===== src/rtl/img_mem_sequencer.sv =====
// Job sequencer and RAM arbiter for the image downsampling processor:
// host load, processor run, host unload, with a single RAM owner per phase.
module img_mem_sequencer #(
  parameter int ADDR_W        = 16,
  parameter int DATA_W        = 8,
  parameter int IMG_IN_WORDS  = 16384,
  parameter int OUT_BASE      = 16384,
  parameter int IMG_OUT_WORDS = 4096
) (
  input  logic              clk,
  input  logic              rst,
  input  logic              start,
  input  logic              host_wr_valid,
  input  logic [DATA_W-1:0] host_wr_data,
  output logic              host_wr_ready,
  output logic              host_rd_valid,
  output logic [DATA_W-1:0] host_rd_data,
  input  logic              host_rd_ready,
  output logic              enable,
  input  logic              finish,
  input  logic              proc_mem_rd,
  input  logic              proc_mem_wr,
  input  logic [ADDR_W-1:0] proc_addr,
  input  logic [DATA_W-1:0] proc_wdata,
  output logic [DATA_W-1:0] proc_rdata,
  output logic [ADDR_W-1:0] ram_addr,
  output logic [DATA_W-1:0] ram_wdata,
  output logic              ram_we,
  output logic              ram_re,
  input  logic [DATA_W-1:0] ram_rdata,
  output logic [2:0]        state,
  output logic              done,
  output logic              err
);

  typedef enum logic [2:0] {
    S_IDLE  = 3'd0,
    S_LOAD  = 3'd1,
    S_RUN   = 3'd2,
    S_UREAD = 3'd3,
    S_UHOLD = 3'd4,
    S_DONE  = 3'd5
  } state_t;

  localparam logic [ADDR_W:0]   LOAD_LAST  = (ADDR_W+1)'(IMG_IN_WORDS - 1);
  localparam logic [ADDR_W:0]   OUT_LAST   = (ADDR_W+1)'(IMG_OUT_WORDS - 1);
  localparam logic [ADDR_W:0]   CNT_ONE    = (ADDR_W+1)'(1);
  localparam logic [ADDR_W-1:0] OUT_BASE_A = ADDR_W'(OUT_BASE);

  state_t            state_q;
  logic [ADDR_W:0]   load_cnt;
  logic [ADDR_W:0]   rd_cnt;
  logic [DATA_W-1:0] rd_data_q;
  logic              uhold_first;
  logic              proto_err;

  assign state         = state_q;
  assign host_wr_ready = (state_q == S_LOAD);
  assign proc_rdata    = ram_rdata;

  // RAM data is only valid in the first UHOLD cycle; pass it through then,
  // and present the captured copy for as long as the host stalls.
  assign host_rd_data = uhold_first ? ram_rdata : rd_data_q;

  always_comb begin
    proto_err = 1'b0;
    if (state_q == S_RUN) proto_err = proc_mem_rd & proc_mem_wr;
    else                  proto_err = proc_mem_rd | proc_mem_wr;
  end

  always_comb begin
    ram_addr  = '0;
    ram_wdata = '0;
    ram_we    = 1'b0;
    ram_re    = 1'b0;
    case (state_q)
      S_LOAD: begin
        ram_addr  = load_cnt[ADDR_W-1:0];
        ram_wdata = host_wr_data;
        ram_we    = host_wr_valid;
      end
      S_RUN: begin
        ram_addr  = proc_addr;
        ram_wdata = proc_wdata;
        ram_we    = proc_mem_wr;
        ram_re    = proc_mem_rd & ~proc_mem_wr;
      end
      S_UREAD: begin
        ram_addr = OUT_BASE_A + rd_cnt[ADDR_W-1:0];
        ram_re   = 1'b1;
      end
      default: ;
    endcase
  end

  always_ff @(posedge clk or posedge rst) begin
    if (rst) begin
      state_q       <= S_IDLE;
      load_cnt      <= '0;
      rd_cnt        <= '0;
      rd_data_q     <= '0;
      uhold_first   <= 1'b0;
      enable        <= 1'b0;
      done          <= 1'b0;
      err           <= 1'b0;
      host_rd_valid <= 1'b0;
    end else begin
      if (proto_err) err <= 1'b1;
      case (state_q)
        S_IDLE: begin
          if (start) begin
            state_q  <= S_LOAD;
            load_cnt <= '0;
            rd_cnt   <= '0;
          end
        end
        S_LOAD: begin
          if (host_wr_valid) begin
            load_cnt <= load_cnt + CNT_ONE;
            if (load_cnt == LOAD_LAST) begin
              state_q <= S_RUN;
              enable  <= 1'b1;
            end
          end
        end
        S_RUN: begin
          if (finish) begin
            state_q <= S_UREAD;
            enable  <= 1'b0;
            rd_cnt  <= '0;
          end
        end
        S_UREAD: begin
          state_q       <= S_UHOLD;
          host_rd_valid <= 1'b1;
          uhold_first   <= 1'b1;
        end
        S_UHOLD: begin
          uhold_first <= 1'b0;
          if (uhold_first) rd_data_q <= ram_rdata;
          if (host_rd_ready) begin
            host_rd_valid <= 1'b0;
            if (rd_cnt == OUT_LAST) begin
              state_q <= S_DONE;
              done    <= 1'b1;
            end else begin
              rd_cnt  <= rd_cnt + CNT_ONE;
              state_q <= S_UREAD;
            end
          end
        end
        S_DONE: begin
          if (start) begin
            state_q  <= S_LOAD;
            done     <= 1'b0;
            load_cnt <= '0;
            rd_cnt   <= '0;
          end
        end
        default: state_q <= S_IDLE;
      endcase
    end
  end

endmodule


===== config.mk =====
export PLATFORM = asap7
export DESIGN_NAME = img_mem_sequencer
export DESIGN_NICKNAME = d
export VERILOG_FILES = /design/src/rtl/img_mem_sequencer.sv
export SDC_FILE = /design/constraint.sdc
export NUM_CORES = 1
export LEC_CHECK = 0
export ABC_AREA = 1
export BUFFER_PORTS_ARGS = -buffer_cell BUFx3_ASAP7_75t_R
export CORE_AREA = 1.2 1.2 12.1 12.3
export CORNER = BC
export CTS_CLUSTER_SIZE = 24
export DETAILED_ROUTE_END_ITERATION = 8
export DIE_AREA = 0 0 13.3 13.5
export PLACE_DENSITY = 0.81
export SYNTH_ARGS = -nofsm -noshare
export SYNTH_HDL_FRONTEND = slang
export SYNTH_SLANG_ARGS = --single-unit

===== constraint.sdc =====
# times in ps, capacitances in fF
create_clock -name clk -period 180 [get_ports clk]
set_input_delay 9 -clock clk [delete_from_list [all_inputs] [get_ports clk]]
set_output_delay 9 -clock clk [all_outputs]
set_load 5 [all_outputs]

===== asap7_excerpts/config.mk =====
# From asap7/config.mk (excerpt)
# The design's config.mk overrides what is set with ?=.
export DONT_USE_CELLS          = *x1p*_ASAP7* *xp*_ASAP7*
export DONT_USE_CELLS          += SDF* ICG*
export IO_PLACER_H             ?= M4
export IO_PLACER_V             ?= M5
export PLACE_DENSITY ?= 0.60
export MIN_ROUTING_LAYER       ?= M2
export MIN_CLK_ROUTING_LAYER   ?= M4
export MAX_ROUTING_LAYER       ?= M7

===== asap7_excerpts/tech.lef =====
# From asap7/lef/asap7_tech_1x_201209.lef (excerpt)
LAYER M1
  TYPE ROUTING ;
  DIRECTION VERTICAL ;
  PITCH 0.036 ;
  WIDTH 0.018 ;
END M1
LAYER M2
  TYPE ROUTING ;
  DIRECTION HORIZONTAL ;
  WIDTH 0.018 ;
  PITCH 0.045 0.036 ;
END M2
LAYER M3
  TYPE ROUTING ;
  DIRECTION VERTICAL ;
  PITCH 0.036 ;
  WIDTH 0.018 ;
END M3
LAYER M4
  TYPE ROUTING ;
  DIRECTION HORIZONTAL ;
  PITCH 0.048 ;
  WIDTH 0.024 ;
END M4
LAYER M5
  TYPE ROUTING ;
  DIRECTION VERTICAL ;
  PITCH 0.048 ;
  WIDTH 0.024 ;
END M5
LAYER M6
  TYPE ROUTING ;
  DIRECTION HORIZONTAL ;
  PITCH 0.064 ;
  WIDTH 0.032 ;
END M6
LAYER M7
  TYPE ROUTING ;
  DIRECTION VERTICAL ;
  PITCH 0.064 ;
  WIDTH 0.032 ;
  TYPE ROUTING ;
  DIRECTION VERTICAL ;
END M7
# From asap7/lef/asap7sc7p5t_28_R_1x_220121a.lef (excerpt)
SITE asap7sc7p5t
  CLASS CORE ;
  SIZE 0.054 BY 0.270 ;
END asap7sc7p5t

===== asap7_excerpts/setRC.tcl =====
# From asap7/setRC.tcl (excerpt)
# kohm/um and fF/um, for estimates until the routed wires are extracted.
set_layer_rc -layer M2 -resistance 4.62311E-02 -capacitance 1.84542E-01
set_layer_rc -layer M3 -resistance 3.63251E-02 -capacitance 1.53955E-01
set_layer_rc -layer M4 -resistance 2.03083E-02 -capacitance 1.89434E-01
set_layer_rc -layer M5 -resistance 1.93005E-02 -capacitance 1.71593E-01
set_layer_rc -layer M6 -resistance 1.18619E-02 -capacitance 1.76146E-01
set_layer_rc -layer M7 -resistance 1.25311E-02 -capacitance 1.47030E-01
set_wire_rc -signal -resistance 3.23151E-02 -capacitance 1.73323E-01
set_wire_rc -clock -resistance 5.13971E-02 -capacitance 1.44549E-01

===== asap7_excerpts/cells.lib =====
/* An excerpt, not the whole library; the values are those that the flow read. It holds, for a
   selection of cell families, the type with the most instances after synthesis (run 1). Some cells
   of the worst setup path after layout (run 1) are included. Delay tables are given for some arcs
   of that path, cut to the rows and columns near its slews and loads. Of an arc's conditions, only
   those that set its delay on the path are kept. All files have the units and conditions of the
   first. Everything else is left out. */
/* asap7/lib/NLDM/asap7sc7p5t_AO_RVT_FF_nldm_211120.lib.gz */
library (asap7sc7p5t_AO_RVT_FF_nldm_211120) {
  delay_model : table_lookup;
  capacitive_load_unit (1,ff);
  leakage_power_unit : "1pW";
  time_unit : "1ps";
  voltage_unit : "1V";
  nom_temperature : 0;
  nom_voltage : 0.77;
  operating_conditions (PVT_0P77V_0C) {
    process : 1;
    temperature : 0;
    voltage : 0.77;
  }
  lu_table_template (delay_template_7x7_x1) {
    variable_1 : input_net_transition;
    variable_2 : total_output_net_capacitance;
  }
  cell (AO221x1_ASAP7_75t_R) {
    area : 0.1458;
    pin (Y) {
      direction : output;
      function : "(A1 * A2) + (B1 * B2) + (C)";
      timing () {
        related_pin : "A2";
        timing_sense : positive_unate;
        timing_type : combinational;
        when : "(A1 * B1 * !B2 * !C)";
        cell_fall (delay_template_7x7_x1) {
          index_1 ("5, 10, 20");
          index_2 ("1.44, 2.88");
          values ( \
            "23.6517, 27.9157", \
            "24.7101, 28.9707", \
            "26.5192, 30.7742" \
          );
        }
      }
    }
    pin (A1) {
      direction : input;
      capacitance : 0.524398;
    }
    pin (A2) {
      direction : input;
      capacitance : 0.490212;
    }
    pin (B1) {
      direction : input;
      capacitance : 0.570435;
    }
    pin (B2) {
      direction : input;
      capacitance : 0.537586;
    }
    pin (C) {
      direction : input;
      capacitance : 0.534412;
    }
  }
}
/* asap7/lib/NLDM/asap7sc7p5t_INVBUF_RVT_FF_nldm_220122.lib.gz */
library (asap7sc7p5t_INVBUF_RVT_FF_nldm_211120) {
  lu_table_template (delay_template_7x7_x1) {
    variable_1 : input_net_transition;
    variable_2 : total_output_net_capacitance;
  }
  cell (BUFx3_ASAP7_75t_R) {
    area : 0.08748;
    pin (Y) {
      direction : output;
      function : "A";
      timing () {
        related_pin : "A";
        timing_sense : positive_unate;
        timing_type : combinational;
        cell_rise (delay_template_7x7_x1) {
          index_1 ("10, 20, 40");
          index_2 ("1.44, 2.88, 5.76");
          values ( \
            "13.1278, 14.7776, 17.6644", \
            "15.8255, 17.495, 20.3944", \
            "19.397, 21.1285, 24.0605" \
          );
        }
      }
    }
    pin (A) {
      direction : input;
      capacitance : 0.693513;
    }
  }
  cell (INVx1_ASAP7_75t_R) {
    area : 0.04374;
    leakage_power () {
      value : 32.6162;
    }
    pin (Y) {
      direction : output;
      function : "!A";
    }
    pin (A) {
      direction : input;
      capacitance : 0.683716;
    }
  }
  cell (INVx4_ASAP7_75t_R) {
    area : 0.08748;
    pin (Y) {
      direction : output;
      function : "!A";
      timing () {
        related_pin : "A";
        timing_sense : negative_unate;
        timing_type : combinational;
        cell_fall (delay_template_7x7_x1) {
          index_1 ("10, 20");
          index_2 ("2.88, 5.76");
          values ( \
            "5.67323, 7.83062", \
            "7.1301, 9.94438" \
          );
        }
      }
    }
    pin (A) {
      direction : input;
      capacitance : 2.5933;
    }
  }
}
/* asap7/lib/NLDM/asap7sc7p5t_OA_RVT_FF_nldm_211120.lib.gz */
library (asap7sc7p5t_OA_RVT_FF_nldm_211120) {
  cell (OAI21x1_ASAP7_75t_R) {
    area : 0.11664;
    leakage_power () {
      value : 91.5746;
    }
    pin (Y) {
      direction : output;
      function : "(!A1 * !A2) + (!B)";
    }
    pin (A1) {
      direction : input;
      capacitance : 1.23921;
    }
    pin (A2) {
      direction : input;
      capacitance : 1.07892;
    }
    pin (B) {
      direction : input;
      capacitance : 1.37889;
    }
  }
}
/* asap7/lib/NLDM/asap7sc7p5t_SIMPLE_RVT_FF_nldm_211120.lib.gz */
library (asap7sc7p5t_SIMPLE_RVT_FF_nldm_250407) {
  lu_table_template (delay_template_7x7) {
    variable_1 : input_net_transition;
    variable_2 : total_output_net_capacitance;
  }
  cell (NAND2x1_ASAP7_75t_R) {
    area : 0.08748;
    cell_leakage_power : 73.0228;
    leakage_power () {
      value : 73.0228;
    }
    pin (Y) {
      direction : output;
      function : "(!A) + (!B)";
    }
    pin (A) {
      direction : input;
      capacitance : 1.07898;
    }
    pin (B) {
      direction : input;
      capacitance : 1.08055;
    }
  }
  cell (NAND2x2_ASAP7_75t_R) {
    area : 0.1458;
    pin (Y) {
      direction : output;
      function : "(!A) + (!B)";
      timing () {
        related_pin : "B";
        timing_sense : negative_unate;
        timing_type : combinational;
        cell_rise (delay_template_7x7) {
          index_1 ("5, 10, 20");
          index_2 ("1.44, 2.88, 5.76");
          values ( \
            "6.34255, 8.44249, 12.4331", \
            "7.92297, 10.0419, 14.0515", \
            "10.1703, 12.9648, 17.418" \
          );
        }
      }
    }
    pin (A) {
      direction : input;
      capacitance : 2.09909;
    }
    pin (B) {
      direction : input;
      capacitance : 2.22176;
    }
  }
  cell (NOR2x1_ASAP7_75t_R) {
    area : 0.08748;
    cell_leakage_power : 45.8729;
    leakage_power () {
      value : 45.8729;
    }
    pin (Y) {
      direction : output;
      function : "(!A * !B)";
    }
    pin (A) {
      direction : input;
      capacitance : 1.08944;
    }
    pin (B) {
      direction : input;
      capacitance : 1.10419;
    }
  }
  cell (NOR2x2_ASAP7_75t_R) {
    area : 0.1458;
    pin (Y) {
      direction : output;
      function : "(!A * !B)";
      timing () {
        related_pin : "B";
        timing_sense : negative_unate;
        timing_type : combinational;
        cell_fall (delay_template_7x7) {
          index_1 ("5, 10");
          index_2 ("1.44, 2.88, 5.76");
          values ( \
            "5.86813, 7.70801, 11.1926", \
            "7.20706, 9.18673, 12.7118" \
          );
        }
      }
    }
    pin (A) {
      direction : input;
      capacitance : 2.10831;
    }
    pin (B) {
      direction : input;
      capacitance : 2.22658;
    }
  }
}
/* asap7/lib/NLDM/asap7sc7p5t_SEQ_RVT_FF_nldm_220123.lib */
library (asap7sc7p5t_SEQ_RVT_FF_nldm_220123) {
  lu_table_template (delay_template_7x7) {
    variable_1 : input_net_transition;
    variable_2 : total_output_net_capacitance;
  }
  cell (DFFASRHQNx1_ASAP7_75t_R) {
    area : 0.37908;
    pin (QN) {
      direction : output;
      function : "IQN";
      timing () {
        related_pin : "CLK";
        timing_sense : non_unate;
        timing_type : rising_edge;
        cell_rise (delay_template_7x7) {
          index_1 ("20, 40");
          index_2 ("1.44, 2.88, 5.76");
          values ( \
            "44.7092, 50.5411, 60.2201", \
            "48.6359, 54.4694, 64.1477" \
          );
        }
      }
    }
    pin (CLK) {
      direction : input;
      capacitance : 0.503152;
    }
    pin (D) {
      direction : input;
      capacitance : 0.623429;
    }
    pin (RESETN) {
      direction : input;
      capacitance : 0.802909;
    }
    pin (SETN) {
      direction : input;
      capacitance : 1.16446;
    }
    ff (IQN,IQNN) {
      clear : "!SETN";
      clocked_on : "CLK";
      next_state : "!D";
      preset : "!RESETN";
    }
  }
}

The excerpt's cells in the synthesized netlist (run 1)
cells by type
  cell              number  area of all instances (µm²)
  NOR2x1            73      6.386
  INVx1             60      2.624
  NAND2x1           52      4.549
  OAI21x1           51      5.949
  DFFASRHQNx1       50      18.954
  AO221x1           10      1.458
  NOR2x2            7       1.021
  NAND2x2           5       0.729
  BUFx3             3       0.262
  INVx4             2       0.175
  other types (22)  152     16.592
  all cells         465     58.699

Slew, load and delay along the final worst setup path (run 1)
With extracted wires. A load is pins plus wire; the timer also models wire resistance, so a delay can differ from the table's value at that load.

launch
  path kind = flip-flop to output port
  launch clock arrival = 45.2 ps

arcs
  cell         arc        edges         wire delay to the input (ps)  input transition (ps)  fanout  load (fF)  arc delay (ps)  output arrival (ps)
  DFFASRHQNx1  CLK to QN  rise to rise  0.0                           24.0                   3       2.63       50.2            95.4
  BUFx3        A to Y     rise to rise  0.3                           26.1                   1       3.07       18.6            114.3
  INVx4        A to Y     rise to fall  0.6                           10.3                   2       3.51       6.0             120.8
  NAND2x2      B to Y     fall to rise  0.6                           7.8                    2       3.48       10.0            131.4
  BUFx3        A to Y     rise to rise  0.3                           16.6                   1       2.31       15.8            147.6
  NOR2x2       B to Y     rise to fall  0.2                           8.2                    4       4.86       10.9            158.6
  BUFx3        A to Y     fall to fall  0.2                           21.6                   3       2.22       18.1            177.0
  AO221x1      A2 to Y    fall to fall  0.1                           7.6                    1       1.47       24.2            201.3
  BUFx3        A to Y     fall to fall  0.2                           12.6                   1       5.68       18.4            219.9

at the end point
  data arrival time = 220.7 ps
  data required time = 171.0 ps
  path slack = -49.7 ps

==> flow_summary.toml, run 1 <==
[status]
outcome = "complete, but fails checks"
violations = "negative setup slack"

[run]
timing.max_cap.violations = 0

[cells_and_area]
drive_above_1_share_pct = 46.0
syn_to_final_growth_pct = 50.7
design_area_um2 = 88.4
insertedDiodeCount = 0
fin_nets = 789
fin_util_pct = 75.4

[sta]
hold_violations = 0
maxSlewViolCount = 0
finalSetupViolations = 83
worstMarginPinSlew_ps = 102
min_period_ps = 230
setup_slack_ps = -49.7
slew_headroom_pct = 68.1
max_freq_ghz = 4.35
fin_worst_skew_ps = 4.37
rsz0062_at_grt = "true"
hold-worst-slack_ps = 5.47
fin_crit_sh_pct = 128

[route]
vias_per_cell = 6.56
drcViolationCount = 0
wl_mm = 1.66
drt-wirelength-per-cell_um = 2.02
first_pass_iters = 4
initialDrtViolationCount = 99
vias = 5396
ant_nets = 0

[critical_path]
cp_data_required_time_ps = 171
worstSetupPathType = "reg -> out"
cp-start-kind = "flip-flop"
ff2ff_setup_slack_ps = -36
worst-r2r-cell-count = 11
critPathCapture = "ram_addr[13]"
worstSetupStartpoint = "state[0]"
cp_max_fo = 4
timing.rr.start = "state[2]"
reg2reg_to = "rd_cnt[8]"
cp.arrival_ps = 221
end_kind = "output pin"

[min_path]
worst_hold_path_type = "in -> reg"
whs_path_depth = 4

[grt]
grt.overflow.total = 0
grtUsageTotal_pct = 10.5
grt_first_pass_wirelength_mm = 2.46
grt_max_degree = 23
grt_pass1_vias = 4965

[logic_synthesis]
yosysUniqueCellTypes = 32
synth-seq-cells = 50
yosys_warnings = 1
seq_area_frac_synth_pct = 32.3
yosysTopAreaCellShare_pct = 32.3
synth_top_area_cell = "DFFASRHQNx1"
async_reset_ff_share_pct = 100
synthFlopType = "DFFASRHQNx1"
postSynthCellCount = 465
syn_area_per_cell_um2 = 0.126
syn_area_um2 = 58.7
synthTopCellsByArea = "DFFASRHQNx1 (32%), NOR2x1 (11%), OAI21x1 (10%)"

[placed_design]
place_congestion = 0.574
place_hpwl_mm = 1.19
place_area_um2 = 77.8
io_buffers = 97

[power_and_ir_drop]
share_comb_of_total_power_pct = 79.1
netSwitchingFraction_pct = 46.7
p_leak_nw = 57.2
p_sw_w = 0.00153
power-per-cell-area_nw_per_um2 = 37000
pwr-share-seq_pct = 14.1
clockPowerShare_pct = 6.9
internal-power_w = 0.00175
finalPower_w = 0.00327
peakVddDrop_uv = 20900

[die]
core_area_um2 = 117
start_util_pct = 50.1
ios = 98
die_y_um = 13.5
die-area_um2 = 180
fp.dieW_um = 13.3
rows = 40

[clocking]
cts_tree = "built"
htree_levels = 2
insertion_delay_ps = 46
clock-sinks = 50
cts-root-buf = "BUFx4"
clk_pin_slew_ps = 24
clockBufferDepth = 2
numCtsBuffers = 5
-- worst min path at each step --
stage / start / endpoint / slack (ps)
after floorplan: host_rd_ready / host_rd_valid / 18
after global placement: host_rd_ready / host_rd_valid / 31
after detailed placement: host_rd_ready / host_rd_valid / 32
after CTS: host_wr_valid / load_cnt[3] / 6
after global routing: proc_mem_rd / err / 4
final: proc_mem_rd / err / 5
-- cell type report --
class,instances,area [um^2]
multi-input combinational,320,35.8
fill,495,28.8
timing repair buffer,249,25.2
sequential,50,19.0
inverter,65,3.25
tap,80,2.33
tie,50,2.19
clock buffer,6,0.583
clock inverter,2,0.160
-- registers in the layout (all words and copies together) (netlist names) --
name,count
done,1
enable,1
err,1
host_rd_valid,1
load_cnt,17
rd_cnt,17
rd_data_q,8
state,3
uhold_first,1
-- power groups by stage --
stage	sequential [W]	combinational [W]	clock [W]
after floorplan	0.000464	0.00134	0
after global placement	0.000473	0.00189	0
after detailed placement	0.000475	0.00191	0
after CTS	0.000457	0.00234	0.000225
after global routing	0.000465	0.00266	0.000236
final	0.000461	0.00259	0.000224
-- per-layer routing --
| metal | GRT usage [%] | routed length, um | vias up |
|---|---|---|---|
| M4 | 2.87 | 188 | 79 |
| M1 | - | - | 2007 |
| M2 | 22.2 | 524 | 2894 |
| M3 | 23.2 | 878 | 416 |
| M5 | 2.40 | 72 | 0 |
| M6 | 0 | 0 | 0 |
| M7 | 0 | 0 | - |
-- Yosys cell counts, drive strengths merged (6+ instances only) --
master,instances
NOR2,80
NOR3,6
AND2,15
AND3,7
XOR2,11
AO21,36
INV,65
AO221,10
AOI21,12
DFFASRHQN,50
OAI21,51
BUF,29
NAND2,57
NAND3,7
AO32,15
-- kinds of logic after synthesis --
| group | Yosys count | synth area share, % |
|---|---|---|
| compound gates | 131 | 24.8 |
| xor+xnor | 12 | 3.28 |
| fa+ha+maj | 1 | 0.224 |
| buf+inv | 94 | 9.59 |
| flops | 50 | 32.3 |
| other cells | 1 | 0.0745 |
| simple gates | 176 | 29.8 |
-- stage by stage --
step                instances  TNS, ps  worst slack (ps)
floorplan                 514     -346             -19.7
global placement          749     -317             -12.0
detailed placement        749     -445             -14.5
CTS                       805    -1752             -42.8
global route              822    -2965             -57.6
finish                    822    -2481             -49.7
-- worst max-delay path, cell delays in order (launching register included) --
cell and delay, ps:
DFFASRHQNx1 50, BUFx3 19, INVx4 6, NAND2x2 10
BUFx3 16, NOR2x2 11, BUFx3 18, AO221x1 24
BUFx3 18
-- what timing repair did --
action	in CTS	in global routing
pin swaps	33	35
hold buffers	16	0
resized for setup	67	45
endpoints found under the hold margin	26	0
setup buffers	26	19
endpoints found under the setup margin	74	84
cloned	6	1
-- cell usage in the layout, fill, tap and decap left out, drive strengths merged, types with 4 or more instances in the layout --
cell	netlist	layout
XOR2	11	11
NOR2	80	80
DFFASRHQN	50	50
NAND2	57	57
OA21	4	4
BUF	29	255
AO32	15	15
NOR3	6	6
AND3	7	7
OAI21	51	51
INV	65	67
AO221	10	10
AND2	15	15
AO21	36	36
TIEHI	1	50
AOI21	12	12
NAND3	7	7
(Power assumes the default switching activity.)
==> inputs of run 2 (changes only) <==
Settings changed: SKIP_LAST_GASP set to 1.
==> run 2 against run 1 <==
Against the previous run: the run still ends with negative setup slack unresolved; fmax barely moved; worst setup slack worse by 0.16 ps; register-to-register slack got worse by 9 ps; die area unchanged; design area is essentially flat; flip-flop and latch count is the same; critical path depth down 1; worst hold slack worse by 0.96 ps; sequential power about the same; clock skew rose by 0.50 ps; cell count is the same; largest power group unchanged.
==> flow_summary.toml, run 2 (synthesis gave the netlist of run 1 again) <==
[status]
outcome = "complete, but fails checks"
violations = "negative setup slack"

[min_path]
hold_end = "err"
min_from = "proc_mem_rd"
whs_path_depth = 4
worst_hold_path_type = "in -> reg"

[critical_path]
reg2reg_to = "rd_cnt[15]"
worst-r2r-cell-count = 12
worstSetupPathType = "reg -> out"
end_kind = "output pin"
cp.arrival_ps = 221
cp-start-kind = "flip-flop"
timing.rr.start = "state[2]"
ff2ff_setup_slack_ps = -45
cp_max_fo = 8
cp_data_required_time_ps = 171

[cells_and_area]
multi_input_area_um2 = 35.8
nFillCells = 502
top_regs = "load_cnt x17, rd_cnt x17, rd_data_q x8"
mostFrequentLayoutCells = "BUFx3 (174), INVx1 (57), NOR2x1 (56)"
design_area_um2 = 88.4
insertedDiodeCount = 0
final_common_cell = "BUFx3"
drive_above_1_share_pct = 46.0
fin_nets = 789
fin_util_pct = 75.4
regArea_um2 = 19.0
syn_to_final_growth_pct = 50.6

[sta]
worstMarginPinSlew_ps = 104
finalSetupViolations = 83
fin_worst_skew_ps = 4.87
fin_crit_sh_pct = 128
max_freq_ghz = 4.35
hold_violations = 0
maxSlewViolCount = 0
slew_headroom_pct = 67.6
rsz0062_at_grt = "true"
setup_slack_ps = -49.8
min_period_ps = 230

[route]
drt-wirelength-per-cell_um = 2.00
dr_wl_m4_um = 181
ant_nets = 0
first_pass_iters = 4
drcViolationCount = 0
wl_mm = 1.64
initialDrtViolationCount = 127
m3_length_um = 868
m2_length_um = 533
vias = 5346
vias_per_cell = 6.50

[placed_design]
place_hpwl_mm = 1.19
io_buffers = 97
place_congestion = 0.574
place_area_um2 = 77.8

[die]
rows = 40
ios = 98
fp.dieW_um = 13.3
start_util_pct = 50.1
die_y_um = 13.5
core_area_um2 = 117
die-area_um2 = 180

[clocking]
insertion_delay_ps = 46
clk_pin_slew_ps = 26
cts-root-buf = "BUFx4"
clockBufferDepth = 2
numCtsBuffers = 5
htree_levels = 2
cts_tree = "built"
clock-sinks = 50

[power_and_ir_drop]
p_leak_nw = 57.2
power-per-cell-area_nw_per_um2 = 36900
peakVddDrop_uv = 21200
finalPower_w = 0.00326

[grt]
grtUsageTotal_pct = 10.5
grt.overflow.total = 0
grt_first_pass_wirelength_mm = 2.46
grt_pass1_vias = 4954
grt_max_degree = 23

[run]
timing.max_cap.violations = 0
-- run 2: layout make-up --
cell class                      instances  area share (%)
Clock buffer                            6           0.660
Tap cell                               80            2.64
Clock inverter                          2           0.181
Timing Repair Buffer                  249            28.4
Tie cell                               50            2.47
Sequential cell                        50            21.4
Multi-Input combinational cell        320            40.5
Inverter                               65            3.68
-- run 2: critical path, cell delays in order, from the launching register on --
cell,delay (ps)
DFFASRHQNx1,50
BUFx3,20
NAND2x2,11
NOR2x2,13
BUFx6f,17
AND2x4,16
AO221x1,24
BUFx3,19
-- run 2: layer usage --
metal,GRT usage (%),vias to the layer above,part of all wire (%)
M2,22.2,2894,32
M1,-,2006,-
M5,2.44,0,3.6
M7,0,-,0
M4,2.87,58,11
M3,23.1,388,53
M6,0,0,0
-- run 2: where the power goes --
| part | internal (W) | total, W | switching (W) |
|---|---|---|---|
| clock network | 0.0000811 | 0.000226 | 0.000145 |
| logic | 0.00125 | 0.00258 | 0.00132 |
| registers | 0.000406 | 0.000460 | 0.0000544 |
| total | 0.00174 | 0.00326 | 0.00152 |
-- run 2: how the worst max path moves through the flow --
| stage | startpoint | to | cells past startpoint |
|---|---|---|---|
| finish | state[0] | ram_addr[2] | 7 |
| global route | state[0] | ram_addr[3] | 7 |
| CTS | state[2] | ram_addr[3] | 8 |
| detailed placement | state[0] | rd_cnt[8] | 8 |
| global placement | state[0] | load_cnt[10] | 8 |
| floorplan | rd_cnt[0] | rd_cnt[9] | 8 |
-- run 2: repair_timing --
action | CTS | global route
hold buffers | 16 | 0
pin swaps | 29 | 32
setup buffers | 26 | 20
hold endpoints to repair | 26 | 0
cloned | 6 | 1
setup endpoints to repair | 74 | 84
resized for setup | 61 | 49
-- run 2: per-stage QoR --
step	hold WS (ps)	TNS [ps]	worst slack, ps	instances
final	4.51	-2771	-49.8	822
after global routing	3.69	-3236	-58.0	822
after CTS	5.90	-1773	-43.0	805
after detailed placement	31.7	-445	-14.5	749
after global placement	31.4	-317	-12.0	749
after floorplan	17.6	-346	-19.7	514
==> inputs of run 3 (changes only) <==
Settings changed: CORE_AREA 1.2 1.2 12.1 12.3 to 1.2 1.2 12 12.2, CTS_BUF_LIST set to BUFx2_ASAP7_75t_R BUFx4_ASAP7_75t_R BUFx8_ASAP7_75t_R, DIE_AREA 0 0 13.3 13.5 to 0 0 13.2 13.4, PLACE_DENSITY 0.81 to 0.82, SKIP_CTS_REPAIR_TIMING set to 1.
==> run 3 against run 2 <==
Against the previous run: the run still ends with negative setup slack unresolved; design area shrank 5.2%; sequential share of layout area grew 1.2 points; clock skew shrank 0.83 ps; register-to-register slack is essentially flat; wire length shrank 5.0%; core utilization shrank 3.2 points; flip-flop and latch count is the same; non-clock buffer count shrank 27; worst hold slack gained 0.53 ps; first-iteration DRC count grew 7.9%; critical path type unchanged; critical endpoint is now ram_addr[13].
==> flow_summary.toml, run 3 (synthesis gave the netlist of run 1 again) <==
[route]
drcViolationCount = 0
ant_nets = 0
dr_wl_m4_um = 178
vias = 5167
vias_per_cell = 6.50
wl_mm = 1.56
first_pass_iters = 4
m3_length_um = 847
m2_length_um = 491
drt-wirelength-per-cell_um = 1.96
initialDrtViolationCount = 137

[die]
die-area_um2 = 177
rows = 40
ios = 98
fp.dieW_um = 13.2
die_y_um = 13.4
core_area_um2 = 116
start_util_pct = 50.6

[grt]
grt_pass1_vias = 4722
grt_first_pass_wirelength_mm = 2.27
grtUsageTotal_pct = 9.71
grt_max_degree = 41
grt.overflow.total = 0

[cells_and_area]
nFillCells = 514
mostFrequentLayoutCells = "BUFx3 (177), INVx1 (59), NOR2x1 (58)"
fin_nets = 762
syn_to_final_growth_pct = 42.8
design_area_um2 = 83.8
insertedDiodeCount = 0
final_cell_count_no_fill = 795
drive_above_1_share_pct = 43.2
final_common_cell = "BUFx3"
top_regs = "load_cnt x17, rd_cnt x17, rd_data_q x8"

[placed_design]
place_area_um2 = 77.5
place_hpwl_mm = 1.16
place_congestion = 0.552
io_buffers = 97
placedCellCount = 746

[critical_path]
reg2reg_to = "load_cnt[10]"
crit_cells = 9
cp_cell_sequence = "BUFx6f -> INVx4 -> NAND2x2 -> NOR2x2 -> INVx3 -> BUFx6f -> NOR2x2 -> AO221x1 -> BUFx3"
end_kind = "output pin"
cp-start-kind = "flip-flop"
cp_data_required_time_ps = 171
crit_buf_inv = 5
timing.rr.start = "state[2]"
worst-r2r-cell-count = 11
cp_max_fo = 4
cpMaxStageDelayCell = "DFFASRHQNx1"
cp.arrival_ps = 224
ff2ff_setup_slack_ps = -45
cpPeakStageDelay_ps = 50
crit_family = "buffers and inverters"
worstSetupPathType = "reg -> out"

[min_path]
hold_end = "host_rd_valid"
worst_hold_path_type = "in -> reg"
min_from = "host_rd_ready"
whs_path_depth = 5

[sta]
maxSlewViolCount = 0
fin_worst_skew_ps = 4.05
rsz0062_at_grt = "true"
hold-worst-slack_ps = 5.04
hold_violations = 0
fin_crit_sh_pct = 129
finalSetupViolations = 74
max_freq_ghz = 4.30
setup_tns_ps = -2505
setup_slack_ps = -52.7
min_period_ps = 233
slew_headroom_pct = 72.2
worstMarginPinSlew_ps = 88.8

[power_and_ir_drop]
power-per-cell-area_nw_per_um2 = 36000
p_leak_nw = 51.7
peakVddDrop_uv = 18400

[clocking]
cts_tree = "built"
cts-root-buf = "BUFx4"
insertion_delay_ps = 45
clock-sinks = 50
clockBufferDepth = 2
clk_pin_slew_ps = 23
numCtsBuffers = 5
htree_levels = 2

[status]
outcome = "complete, but fails checks"
violations = "negative setup slack"

[run]
timing.max_cap.violations = 0
[run 3: per-stage QoR]
stage / utilization [%] / setup slack (ps) / total power [W]
after global routing: 72.2 / -59.0 / 0.00310
final: 72.2 / -52.7 / 0.00302
after detailed placement: 66.8 / -8.90 / 0.00240
after global placement: 66.8 / -5.95 / 0.00238
after CTS: 67.5 / -51.1 / 0.00265
after floorplan: - / -19.7 / 0.00180
[run 3: how the worst max path moves through the flow]
stage	from	end	slack [ps]
floorplan	rd_cnt[0]	rd_cnt[9]	-20
global placement	state[2]	load_cnt[10]	-6
detailed placement	state[0]	load_cnt[10]	-9
CTS	state[2]	ram_addr[4]	-51
global route	state[0]	ram_addr[13]	-59
finish	state[0]	ram_addr[13]	-53
[run 3: metal layers]
| metal | part of all wire [%] | vias up | GRT usage [%] |
|---|---|---|---|
| M2 | 31 | 2780 | 20.3 |
| M6 | 0 | 0 | 0 |
| M4 | 11 | 48 | 2.92 |
| M5 | 2.8 | 2 | 2.26 |
| M7 | 0 | - | 0 |
| M3 | 54 | 385 | 21.4 |
| M1 | - | 1952 | - |
[run 3: where the power goes]
group          switching, W  internal, W  total, W
sequential        0.0000522     0.000406  0.000458
clock              0.000151     0.000101  0.000252
combinational       0.00125      0.00105   0.00231
total               0.00146      0.00156   0.00302
[run 3: layout make-up]
type	instances	area, um^2	share of cell area, %
clock inverters	2	0.190	0.226
flip-flops and latches	50	19.0	22.6
clock buffers	6	0.685	0.817
tie cells	50	2.19	2.61
multi-input cells	320	35.5	42.3
inverters	65	3.11	3.70
repair buffers	222	20.9	25.0
well taps	80	2.33	2.78
[run 3: tightest hold or removal path: stages]
cell and delay (ps):
BUFx2 10, BUFx3 12, BUFx2 13, NAND2x1 6, AO21x1 14
